**config.mk**
```make
export PLATFORM = ihp-sg13g2
export DESIGN_NAME = fifo_rd_drain_flat
export DESIGN_NICKNAME = d
export VERILOG_FILES = /design/src/rtl/fifo_rd_drain_if.sv /design/src/rtl/fifo_rd_drain.sv /design/src/flat_wrapper.sv
export SDC_FILE = /design/constraint.sdc
export NUM_CORES = 1
export LEC_CHECK = 0
export ABC_AREA = 1
export ABC_CLOCK_PERIOD_IN_PS = 1170
export CORE_MARGIN = 22
export CORE_UTILIZATION = 56
export DETAILED_ROUTE_END_ITERATION = 6
export DONT_BUFFER_PORTS = 1
export GPL_ROUTABILITY_DRIVEN = 0
export PLACE_DENSITY = 0.75
export SLEW_MARGIN = 20
export SYNTH_ARGS = -nofsm -noshare
export SYNTH_HDL_FRONTEND = slang
export SYNTH_SLANG_ARGS = --single-unit
```
**constraint.sdc**
```tcl
create_clock -name rd_clk -period 1.17 [get_ports rd_clk]
set_clock_uncertainty 0.1 [all_clocks]
set_input_delay 0.234 -clock rd_clk [delete_from_list [all_inputs] [get_ports rd_clk]]
set_output_delay 0.234 -clock rd_clk [all_outputs]
set_load 0.02 [all_outputs]
```
**src/rtl/fifo_rd_drain_if.sv**
```systemverilog
// Bus bundles for the read-side FIFO drain: the FIFO read port and the
// downstream valid/ready stream. The master side is the drain logic.
interface fifo_rd_if #(
    parameter int unsigned DATA_WIDTH = 12
);
    logic                  fifo_empty;
    logic                  fifo_almost_empty;
    logic                  rd_en;
    logic [DATA_WIDTH-1:0] rd_data;

    modport master (
        input  fifo_empty,
        input  fifo_almost_empty,
        input  rd_data,
        output rd_en
    );

    modport slave (
        output fifo_empty,
        output fifo_almost_empty,
        output rd_data,
        input  rd_en
    );
endinterface

interface stream_if #(
    parameter int unsigned DATA_WIDTH = 12
);
    logic                  m_valid;
    logic                  m_ready;
    logic [DATA_WIDTH-1:0] m_data;

    modport master (
        output m_valid,
        output m_data,
        input  m_ready
    );

    modport slave (
        input  m_valid,
        input  m_data,
        output m_ready
    );
endinterface

```
**src/rtl/fifo_rd_drain.sv**
```systemverilog
// Read-domain drain of an async FIFO into a 2-entry skid buffer with a valid/ready output.
// Define FIFO_RD_DRAIN_STATS_EN to add word/stall/starve counters (and CNT_WIDTH).
module fifo_rd_drain #(
    parameter int unsigned DATA_WIDTH = 12,
    parameter int unsigned BURST_LEN  = 4
`ifdef FIFO_RD_DRAIN_STATS_EN
    , parameter int unsigned CNT_WIDTH = 16
`endif
) (
    input  logic             rd_clk,
    input  logic             rd_rst_n,
    input  logic             drain_enable,
    fifo_rd_if.master        fifo,
    stream_if.master         strm,
`ifdef FIFO_RD_DRAIN_STATS_EN
    input  logic             stats_clr,
    output logic [CNT_WIDTH-1:0] word_count,
    output logic [CNT_WIDTH-1:0] stall_count,
    output logic [CNT_WIDTH-1:0] starve_count,
`endif
    output logic             drain_idle
);

    typedef enum logic {ST_IDLE, ST_READ} state_e;

    localparam logic [7:0] BURST_LAST = 8'(BURST_LEN - 1);

    state_e                state_q, state_d;
    logic [1:0]            occ_q, occ_d;
    logic                  inflight_q;
    logic                  gap_q, gap_d;
    logic [7:0]            burst_cnt_q, burst_cnt_d;
    logic [DATA_WIDTH-1:0] buf_q [2];
    logic [DATA_WIDTH-1:0] buf0_d, buf1_d;
    logic [1:0]            wr_idx;
    logic                  pop, room, rd_en_c;

    assign pop  = (occ_q != 2'd0) & strm.m_ready;
    // Buffered words plus the one arriving now, minus the one leaving, must leave a free slot.
    assign room = ({1'b0, occ_q} + {2'b00, inflight_q}) < (3'd2 + {2'b00, pop});

    // rd_en is a combinational gate so dropping drain_enable or hitting empty stops reads at once.
    assign rd_en_c = (state_q == ST_READ) & ~fifo.fifo_empty & drain_enable & room & ~gap_q
                   & (~fifo.fifo_almost_empty | ~inflight_q);

    assign fifo.rd_en   = rd_en_c;
    assign strm.m_valid = (occ_q != 2'd0);
    assign strm.m_data  = buf_q[0];
    assign drain_idle   = (state_q == ST_IDLE) & (occ_q == 2'd0) & ~inflight_q;
    assign wr_idx       = occ_q - {1'b0, pop};

    always_comb begin
        // NOTE: every always_comb output gets a default first, otherwise a missed branch infers a latch.
        state_d     = state_q;
        burst_cnt_d = burst_cnt_q;
        gap_d       = 1'b0;
        occ_d       = occ_q + {1'b0, inflight_q} - {1'b0, pop};
        buf0_d      = buf_q[0];
        buf1_d      = buf_q[1];

        unique case (state_q)
            ST_IDLE: if (drain_enable && !fifo.fifo_empty) state_d = ST_READ;
            ST_READ: if (!drain_enable || (fifo.fifo_empty && !rd_en_c)) state_d = ST_IDLE;
            default: state_d = ST_IDLE;
        endcase

        if (state_q != ST_READ || fifo.fifo_almost_empty) begin
            burst_cnt_d = 8'd0;
        end else if (rd_en_c) begin
            if (burst_cnt_q == BURST_LAST) begin
                burst_cnt_d = 8'd0;
                gap_d       = 1'b1;
            end else begin
                burst_cnt_d = burst_cnt_q + 8'd1;
            end
        end

        // Head lives in entry 0; a pop shifts entry 1 forward before the new word lands behind it.
        if (pop) buf0_d = buf_q[1];
        if (inflight_q) begin
            if (wr_idx == 2'd0) buf0_d = fifo.rd_data;
            else                buf1_d = fifo.rd_data;
        end
    end

    // NOTE: sequential state uses non-blocking assignments so every register samples pre-edge values.
    always_ff @(posedge rd_clk or negedge rd_rst_n) begin
        if (!rd_rst_n) begin
            state_q     <= ST_IDLE;
            occ_q       <= 2'd0;
            inflight_q  <= 1'b0;
            gap_q       <= 1'b0;
            burst_cnt_q <= 8'd0;
            // NOTE: the two buffer entries are reset because entry 0 drives m_data directly.
            buf_q[0]    <= '0;
            buf_q[1]    <= '0;
        end else begin
            state_q     <= state_d;
            occ_q       <= occ_d;
            inflight_q  <= rd_en_c;
            gap_q       <= gap_d;
            burst_cnt_q <= burst_cnt_d;
            buf_q[0]    <= buf0_d;
            buf_q[1]    <= buf1_d;
        end
    end

`ifdef FIFO_RD_DRAIN_STATS_EN
    logic [CNT_WIDTH-1:0] word_count_q, stall_count_q, starve_count_q;

    always_ff @(posedge rd_clk or negedge rd_rst_n) begin
        if (!rd_rst_n) begin
            word_count_q   <= '0;
            stall_count_q  <= '0;
            starve_count_q <= '0;
        end else if (stats_clr) begin
            word_count_q   <= '0;
            stall_count_q  <= '0;
            starve_count_q <= '0;
        end else begin
            if (pop && word_count_q != '1)
                word_count_q <= word_count_q + CNT_WIDTH'(1);
            if (strm.m_valid && !strm.m_ready && stall_count_q != '1)
                stall_count_q <= stall_count_q + CNT_WIDTH'(1);
            if (state_q == ST_READ && fifo.fifo_empty && starve_count_q != '1)
                starve_count_q <= starve_count_q + CNT_WIDTH'(1);
        end
    end

    assign word_count   = word_count_q;
    assign stall_count  = stall_count_q;
    assign starve_count = starve_count_q;
`endif

endmodule

```
**src/flat_wrapper.sv**
```systemverilog
// flat-port wrapper written by rule: the top's interface ports become plain ports
module fifo_rd_drain_flat 
#(
    parameter int unsigned DATA_WIDTH = 12,
    parameter int unsigned BURST_LEN  = 4

)
  (rd_clk, rd_rst_n, drain_enable, drain_idle, fifo_fifo_empty, fifo_fifo_almost_empty, fifo_rd_data, fifo_rd_en, strm_m_valid, strm_m_data, strm_m_ready);
  fifo_rd_if #(.DATA_WIDTH(DATA_WIDTH)) fifo_i ();
  stream_if #(.DATA_WIDTH(DATA_WIDTH)) strm_i ();
  input  logic rd_clk;
  input  logic rd_rst_n;
  input  logic drain_enable;
  output logic drain_idle;
  input wire logic [$bits(fifo_i.fifo_empty)-1:0] fifo_fifo_empty;
  input wire logic [$bits(fifo_i.fifo_almost_empty)-1:0] fifo_fifo_almost_empty;
  input wire logic [$bits(fifo_i.rd_data)-1:0] fifo_rd_data;
  output wire logic [$bits(fifo_i.rd_en)-1:0] fifo_rd_en;
  output wire logic [$bits(strm_i.m_valid)-1:0] strm_m_valid;
  output wire logic [$bits(strm_i.m_data)-1:0] strm_m_data;
  input wire logic [$bits(strm_i.m_ready)-1:0] strm_m_ready;
  assign fifo_i.fifo_empty = fifo_fifo_empty;
  assign fifo_i.fifo_almost_empty = fifo_fifo_almost_empty;
  assign fifo_i.rd_data = fifo_rd_data;
  assign fifo_rd_en = fifo_i.rd_en;
  assign strm_m_valid = strm_i.m_valid;
  assign strm_m_data = strm_i.m_data;
  assign strm_i.m_ready = strm_m_ready;
  fifo_rd_drain #(.DATA_WIDTH(DATA_WIDTH), .BURST_LEN(BURST_LEN)) u_core (.rd_clk(rd_clk), .rd_rst_n(rd_rst_n), .drain_enable(drain_enable), .fifo(fifo_i), .strm(strm_i), .drain_idle(drain_idle));
endmodule
```
==> impl_results.md, run 1 <==
* Global route overflow at 0
* H-tree depth at 3
* Syn nets at 235
* Fraction of layout cells with a size suffix above 1 at 27.6%
* Final worst slack at -34.0 ps
* Post-DP Area at 3340 um2
* # rows at 20
* Critical path buffer and inverter count at 4
* Worst R2R Start: u_core.occ_q[0]
* Sink Count at 37
* CTS tree: built
* YS warnings at 1
* Clock tree buffer depth at 2
* Leakage at 144 nW
* Max-fanout violation count at 0
* Sequential area share after synthesis at 54.6%
* Initial antenna violation count at 0
* DR DRC count at 0
* Flops & latches, synth at 37
* Root Buffer: buf_4
* Synth top area cells: dfrbpq_1 55%, o21ai_1 6.8%, inv_1 6.4%
* CP max stage delay at 220 ps
* Sw frac at 23.8%
* Number of global-route vias before repair at 1388
* Internal Power at 2.87 mW
* Internal reg-to-reg setup slack at -30 ps
* Netlist cell types at 22
* Slew Limit Fails at 0
* # Taps at 0
* Cell count along the critical path at 10
* Antenna violation net count after detailed routing at 0
* CP dominant cell by count: nand2_2
* Slowest library cell on the worst path: dfrbpq_2
* Ports at 33
* Die X at 121 um
* MaxCap Viol Count at 0
* Hold WS at 14.4 ps
* Clk Latency, worst-skew pair at 220 ps
* Number of buffers created by CTS at 9
* Cells after Synth at 217
* Violated checks: setup timing
* Drt total wl at 6150 um
* Via/cell ratio at 6.20
* Critical path fanouts, max at 5
* CP Capture Type: register
* DR WL/cell at 25.0 um
* Fill count at 289
* Most frequent cells in the layout: 40 x inv_1, 33 x dfrbpq_1, 25 x o21ai_1
* Register share of total power at 67.2%
* Setup TNS at -93.3 ps
* Antenna fix cells at 0
* DIE HEIGHT at 121 um
* Placement Setup Slack at -36.3 ps
* Leading cell type in the layout, fill and taps excluded: inv_1
* Peak supply drop at 4.51 mV
* Comb pwr share at 17.7%
* Worst reg2reg path endpoint: u_core.buf_q[3]
* Synth area leader: dfrbpq_1
* Hold Vio Cnt, Final at 0
* Drt pass-1 iters at 4
* Area grow syn2layout at 15.6%
* Pwr dens at 980 nW/um2
* WS Path Type: reg -> reg
* Core Area at 5810 um2
* Crit-path cells: inv_2 -> nor2_2 -> buf_1 -> inv_1 -> o21ai_1 -> nand2_2 -> nand2_2 -> buf_2 -> nand2_2 -> o21ai_1
* Total GRT Usage at 5.87%
* # setup viols final at 5
* CP Launch Type: register
* Crit path capture: u_core.buf_q[3]
* Largest net degree at the start of global routing at 38
* Outcome: finished, violations left
* Clock-pin slew on the worst setup and hold paths at 40 ps
* RSZ-0062 raised after global routing: true
* Worst endpoint required time at 1140 ps
* Actual slew at the worst max-slew pin at 180 ps
* Initial Utilization at 57.2%
* DP HPWL at 4260 um
* Initial DRC count at 88
* Crit path arrival time at 1180 ps
* Hold crit path type: in -> async
* R2R cell count at 10
* Max transition margin at 92.8%
* Crit path from: u_core.occ_q[0]
* Die area at 14600 um2
* Final instance area at 3840 um2
* Layout Nets at 263
* Final Critical Period at 1200 ps
* Netlist Area Pre-Place at 3320 um2
* Fin crit share at 103%
* Via Count at 1525
* PortBufs at 0
* Fmax at 831 MHz
* CP top delay family: simple AND/OR/NAND/NOR gates
* Net switching power at 0.894 mW
* Area share of the largest cell type after synthesis at 54.6%
* First-pass GRT wire length at 9130 um
* Post-Syn Area per Cell at 15.3 um2
* Power share of the clock group at 15.1%
## stage by stage
step	power [mW]	cells	util, %
2_1_floorplan	2.96	217	-
3_3_place_gp	3.05	215	57.5
3_5_place_dp	3.10	215	57.5
4_1_cts	3.72	234	61.5
5_1_grt	3.94	246	66.2
6_report	3.76	246	66.2
## worst min-delay path by stage
stage | slack, ps | to | cells past startpoint
2_1_floorplan | 180 | u_core.strm.m_data[3] | 2
5_1_grt | 0.8 | u_core.buf_q[7] | 2
4_1_cts | 0.4 | u_core.buf_q[8] | 2
6_report | 10 | u_core.burst_cnt_q[6] | 0
3_5_place_dp | 200 | u_core.buf_q[6] | 2
3_3_place_gp | 190 | u_core.buf_q[4] | 2
## power groups by stage
stage               registers [mW]  clock network (mW)  logic, mW
floorplan                     2.37                   0      0.589
global placement              2.54                   0      0.517
detailed placement            2.55                   0      0.549
CTS                           2.54               0.583      0.601
global route                  2.56               0.632      0.747
finish                        2.53               0.570      0.666
## per-layer routing
metal,up-vias,wire length (um),track usage [%]
Metal1,774,-,-
Metal2,702,3470,16.9
Metal3,47,2370,7.73
Metal4,2,280,0.101
Metal5,-,21,0
## flip-flops by register name, summed over array words and instances (netlist names)
signal and flops:
u_core.state_q 1, u_core.gap_q 1, u_core.strm.m_data 12, u_core.inflight_q 1
u_core.burst_cnt_q 8, u_core.buf_q 12, u_core.occ_q 2
## repair_timing
item                                   in CTS  in global routing
cloned                                      0                  0
resized for setup                          12                 28
hold buffers                                0                  5
pin swaps                                   5                  9
endpoints found under the hold margin       0                  5
setup endpoints to repair                  13                 28
setup buffers                               7                  7
## cell type report
type | count | area [um2] | share of cell area [%]
flip-flops and latches | 37 | 1820 | 47.4
multi-input cells | 121 | 1220 | 31.9
repair buffers | 35 | 415 | 10.8
inverters | 41 | 234 | 6.09
clock buffers | 9 | 131 | 3.40
clock inverters | 3 | 16.3 | 0.425
## kinds of logic (layout without fill, tap and decap cells)
| group | count (synthesis) | count (layout) | synth area share [%] |
|---|---|---|---|
| and+or+nand+nor | 78 | 78 | 20.9 |
| buffers and inverters | 59 | 88 | 12.0 |
| AOI/OAI and AO/OA | 40 | 40 | 11.3 |
| DFF | 37 | 37 | 54.6 |
| xor gates and xnor gates | 3 | 3 | 1.31 |
## cells in the mapped netlist
cell and instances:
nand4_1 2, nand3_1 4, nor2b_1 4, xnor2_1 2, dfrbpq_1 37, nor4_1 2, nand2_1 16, nor3_2 1
nor3_1 22, inv_4 1, nor2_2 2, buf_8 2, nand2_2 12, xor2_1 1, buf_1 14, o21ai_1 25
a21oi_1 13, a221oi_1 2, inv_2 1, buf_2 2, nor2_1 13, inv_1 39
(Power assumes the default switching activity.)
==> run 2: changes to the inputs <==
--- a/config.mk
+++ b/config.mk
@@ -13,6 +13,8 @@
 export DONT_BUFFER_PORTS = 1
 export GPL_ROUTABILITY_DRIVEN = 0
 export PLACE_DENSITY = 0.75
+export RECOVER_POWER = 50
+export REMOVE_ABC_BUFFERS = 1
 export SLEW_MARGIN = 20
 export SYNTH_ARGS = -nofsm -noshare
 export SYNTH_HDL_FRONTEND = slang
==> impl_results.md, run 2 (synthesis results as in run 1) <==
* Core Area at 5810 um2
* Pwr dens at 972 nW/um2
* # setup viols final at 7
* Final Critical Period at 1210 ps
* Root Buffer: buf_4
* Power share of the clock group at 15.2%
* MaxCap Viol Count at 0
* Global route overflow at 0
* Net switching power at 0.903 mW
* DR DRC count at 0
* DP HPWL at 4220 um
* # rows at 20
* Peak supply drop at 5.53 mV
* Leakage at 143 nW
* CP Launch Type: register
* Max transition margin at 92.3%
* H-tree depth at 3
* Fraction of layout cells with a size suffix above 1 at 30.8%
* CP max stage delay at 180 ps
* Worst endpoint required time at 840 ps
* Crit-path cells: inv_1 -> nand2_1 -> nor3_2 -> nand3_1 -> inv_2
* Slew Limit Fails at 0
* Crit path arrival time at 870 ps
* WS Path Type: reg -> out
* Via/cell ratio at 6.13
* Clock tree buffer depth at 2
* Total GRT Usage at 5.80%
* Post-layout util at 67.5%
* Most frequent cells in the layout: 40 x inv_1, 33 x dfrbpq_1, 25 x o21ai_1
* Critical path fanouts, max at 3
* WL Metal4 at 421 um
* CP top delay family: simple AND/OR/NAND/NOR gates
* Placement Setup Slack at -68.7 ps
* Initial Utilization at 57.2%
* Top layer in use: Metal4
* Number of buffers created by CTS at 9
* Ports at 33
* Fmax at 828 MHz
* Sink Count at 37
* Antenna violation net count after detailed routing at 0
* Drt total wl at 6220 um
* Antenna fix cells at 0
* Drt pass-1 iters at 4
* Area grow syn2layout at 18.0%
* RSZ-0062 raised after global routing: true
* Critical path buffer and inverter count at 2
* CTS tree: built
* First-pass GRT wire length at 9080 um
* Wire length on Metal3 at 2320 um
* Clk Latency, worst-skew pair at 220 ps
* Largest net degree at the start of global routing at 38
* Layout Nets at 270
* Actual slew at the worst max-slew pin at 194 ps
* Hold crit path type: in -> async
* Setup TNS at -145 ps
* R2R cell count at 9
* Number of global-route vias before repair at 1440
* Final worst slack at -37.9 ps
* Sw frac at 23.7%
* Violated checks: setup timing
* Die X at 121 um
* Via Count at 1550
* Cell count along the critical path at 5
* Internal reg-to-reg setup slack at -30 ps
* Slowest library cell on the worst path: dfrbpq_1
* CP Capture Type: output port
* DRT Metal2 WL at 3480 um
* Comb pwr share at 18.6%
* Internal Power at 2.91 mW
* Fin crit share at 103%
* Hold Vio Cnt, Final at 0
* DR WL/cell at 24.6 um
* Die area at 14600 um2
* Register share of total power at 66.2%
* PortBufs at 0
* # Taps at 0
* Initial antenna violation count at 0
* Leading cell type in the layout, fill and taps excluded: inv_1
* Max-fanout violation count at 0
* Outcome: finished, violations left
* Worst reg2reg path endpoint: u_core.burst_cnt_q[5]
* Initial DRC count at 150
* Hold WS at 13.3 ps
* DIE HEIGHT at 121 um
* Clock-pin slew on the worst setup and hold paths at 40 ps
* Worst R2R Start: u_core.gap_q
run 2: per-stage QoR:
| step | total power, mW | area, um2 | std cells |
|---|---|---|---|
| global route | 3.97 | 3920 | 253 |
| floorplan | 2.88 | 3160 | 199 |
| CTS | 3.71 | 3570 | 233 |
| global placement | 3.04 | 3340 | 215 |
| finish | 3.81 | 3920 | 253 |
| detailed placement | 3.08 | 3340 | 215 |
run 2: final cells by class:
| type | count | area (um2) |
|---|---|---|
| clock inverters | 3 | 16.3 |
| clock buffers | 9 | 131 |
| flip-flops and latches | 37 | 1820 |
| multi-input cells | 121 | 1260 |
| inverters | 41 | 234 |
| fillers | 280 | 1890 |
| repair buffers | 42 | 463 |
run 2: what timing repair did:
action / CTS / global route
setup endpoints to repair: 13 / 27
resized for setup: 11 / 40
pin swaps: 5 / 8
gates cloned: 0 / 0
hold buffers: 0 / 1
endpoints found under the hold margin: 0 / 1
setup buffers: 6 / 19
run 2: power by group through the flow:
stage / sequential [mW] / clock [mW] / combinational (mW)
6_report: 2.52 / 0.580 / 0.707
5_1_grt: 2.56 / 0.636 / 0.782
4_1_cts: 2.53 / 0.587 / 0.585
3_5_place_dp: 2.55 / 0 / 0.531
3_3_place_gp: 2.54 / 0 / 0.505
2_1_floorplan: 2.49 / 0 / 0.388
run 2: worst reg2reg max path, delay by kind of cell (launching register included):
family | cells | stage delay (ps)
AND/OR/NAND/NOR | 5 | 450
flip-flops | 1 | 180
buffers and inverters | 4 | 350
run 2: worst max-delay path by stage:
stage,startpoint,end,slack [ps]
after floorplan,u_core.occ_q[1],u_core.buf_q[0],-70
after global placement,u_core.occ_q[1],u_core.buf_q[1],30
after detailed placement,fifo_fifo_empty,u_core.burst_cnt_q[3],-70
after CTS,u_core.occ_q[0],fifo_rd_en,-50
after global routing,u_core.gap_q,fifo_rd_en,-130
final,u_core.gap_q,fifo_rd_en,-40
run 2: metal layers:
metal / global-route usage (%) / up-vias
Metal1: - / 785
Metal4: 0.0336 / 0
Metal5: 0 / -
Metal3: 7.58 / 77
Metal2: 16.9 / 688
==> run 3: changes to the inputs <==
--- a/config.mk
+++ b/config.mk
@@ -12,7 +12,7 @@
 export DETAILED_ROUTE_END_ITERATION = 6
 export DONT_BUFFER_PORTS = 1
 export GPL_ROUTABILITY_DRIVEN = 0
-export PLACE_DENSITY = 0.75
+export PLACE_DENSITY = 0.73
 export RECOVER_POWER = 50
 export REMOVE_ABC_BUFFERS = 1
 export SLEW_MARGIN = 20
==> constraint.sdc (replaced) <==
create_clock -name rd_clk -period 1.17 [get_ports rd_clk]
set_clock_uncertainty 0.1 [all_clocks]
set_input_delay 0.1755 -clock rd_clk [delete_from_list [all_inputs] [get_ports rd_clk]]
set_output_delay 0.1755 -clock rd_clk [all_outputs]
set_load 0.02 [all_outputs]
==> impl_results.md, run 3 (synthesis results as in run 1) <==
* Ports at 33
* PortBufs at 0
* Antenna fix cells at 0
* CP dominant cell by count: nand2_2
* CTS tree: built
* Worst R2R Start: u_core.occ_q[0]
* Initial Utilization at 57.2%
* DR WL/cell at 23.7 um
* Initial DRC count at 76
* CP max stage delay at 220 ps
* # Taps at 0
* Crit path from: u_core.occ_q[0]
* Die area at 14600 um2
* Final instance area at 3900 um2
* WS Path Type: reg -> reg
* Clock-pin slew on the worst setup and hold paths at 40 ps
* Number of global-route vias before repair at 1464
* Worst reg2reg path endpoint: u_core.buf_q[1]
* Violated checks: fanout limit, setup timing
* Max transition margin at 79.7%
* Via Count at 1480
* Hold crit path type: in -> reg
* R2R cell count at 10
* Initial antenna violation count at 0
* Core Area at 5810 um2
* Final Critical Period at 1180 ps
* Leading cell type in the layout, fill and taps excluded: inv_1
* Fraction of layout cells with a size suffix above 1 at 22.3%
* Die X at 121 um
* DR DRC count at 0
* CP Launch Type: register
* Drt pass-1 iters at 4
* Actual slew at the worst max-slew pin at 508 ps
* Post-layout instance count excluding filler cells at 247
* Fmax at 849 MHz
* Slew Limit Fails at 0
* Multi-input gate area at 1160 um2
* Via/cell ratio at 5.99
* Seq. cell area at 1820 um2
* Worst endpoint required time at 1170 ps
* Leakage at 148 nW
* Post-DP Area at 3340 um2
* Placed cell count at 217
* Layout Nets at 264
* RSZ-0062 raised after global routing: true
* Total GRT Usage at 5.73%
* Outcome: finished, violations left
* Drt total wl at 5850 um
* Sink Count at 37
* DIE HEIGHT at 121 um
* # rows at 20
* Most frequent cells in the layout: 40 x inv_1, 34 x dfrbpq_1, 25 x o21ai_1
* DP HPWL at 4280 um
* # setup viols final at 2
* Final worst slack at -8.34 ps
* Crit path arrival time at 1180 ps
* Largest net degree at the start of global routing at 38
* Fin crit share at 101%
* Global route overflow at 0
* Area grow syn2layout at 17.3%
* MaxCap Viol Count at 0
* Antenna violation net count after detailed routing at 0
* Crit path capture: u_core.buf_q[1]
* Crit-path cells: inv_2 -> nor2_2 -> buf_1 -> inv_1 -> o21ai_1 -> nand2_2 -> nand2_2 -> buf_8 -> nor2_1 -> a21oi_1
* Number of buffers created by CTS at 9
* Fill count at 261
* First-pass GRT wire length at 9120 um
* H-tree depth at 3
* Peak supply drop at 11.0 mV
* Max-fanout violation count at 1
* Pwr dens at 956 nW/um2
* Critical path fanouts, max at 8
* Root Buffer: buf_4
* CP Capture Type: register
* Clk Latency, worst-skew pair at 220 ps
* Clock tree buffer depth at 2
* Slowest library cell on the worst path: dfrbpq_2
* Hold Vio Cnt, Final at 0
* Internal reg-to-reg setup slack at -8 ps
## run 3: through the flow
stage	utilization, %	hold slack, ps	setup slack (ps)	power (mW)	setup TNS (ps)
2_1_floorplan	-	168	-67.9	2.88	-1380
3_3_place_gp	57.6	170	49.5	3.04	0
3_5_place_dp	57.6	173	-36.4	3.09	-177
4_1_cts	64.7	-36.4	-33.2	3.72	-83.8
5_1_grt	67.1	9.33	-92.2	3.89	-1070
6_report	67.1	21.7	-8.34	3.73	-11.1
## run 3: worst max-delay path: cells and delay by family, from the launching register on
kind                   cells  cell delay [ps]
AOI/OAI and AO/OA          2              150
buffers and inverters      4              260
DFF                        1              220
and+or+nand+nor            4              330
## run 3: area by class of cell
class	count	share of cell area (%)
inverter	41	6.10
clock inverter	3	0.419
timing repair buffer	36	13.8
multi-input combinational	121	29.7
clock buffer	9	3.35
sequential	37	46.6
## run 3: how the worst min path moves through the flow
stage	cells past startpoint	from	slack [ps]	end
floorplan	0	rd_rst_n	170	u_core.buf_q[0]
global placement	2	fifo_rd_data[9]	170	u_core.buf_q[9]
detailed placement	2	fifo_rd_data[6]	170	u_core.buf_q[6]
CTS	0	rd_rst_n	-40	u_core.burst_cnt_q[6]
global route	2	fifo_rd_data[10]	9	u_core.strm.m_data[10]
finish	2	fifo_rd_data[10]	20	u_core.strm.m_data[10]
## run 3: routing by layer
metal / GRT usage [%] / up-vias / wire length (um)
Metal4: 0 / 0 / 233
Metal5: 0 / - / 0
Metal2: 16.3 / 660 / 3370
Metal3: 7.81 / 50 / 2240
Metal1: - / 770 / -
## run 3: what timing repair did
action | in CTS | in global routing
hold buffers | 13 | 1
pin swaps | 3 | 5
setup buffers | 3 | 1
hold endpoints to repair | 60 | 37
endpoints found under the setup margin | 16 | 29
gates resized for setup | 12 | 19
## run 3: power breakdown
group / total [mW] / internal [mW] / switching (mW)
combinational: 0.630 / 0.271 / 0.359
sequential: 2.52 / 2.28 / 0.239
clock: 0.575 / 0.289 / 0.285
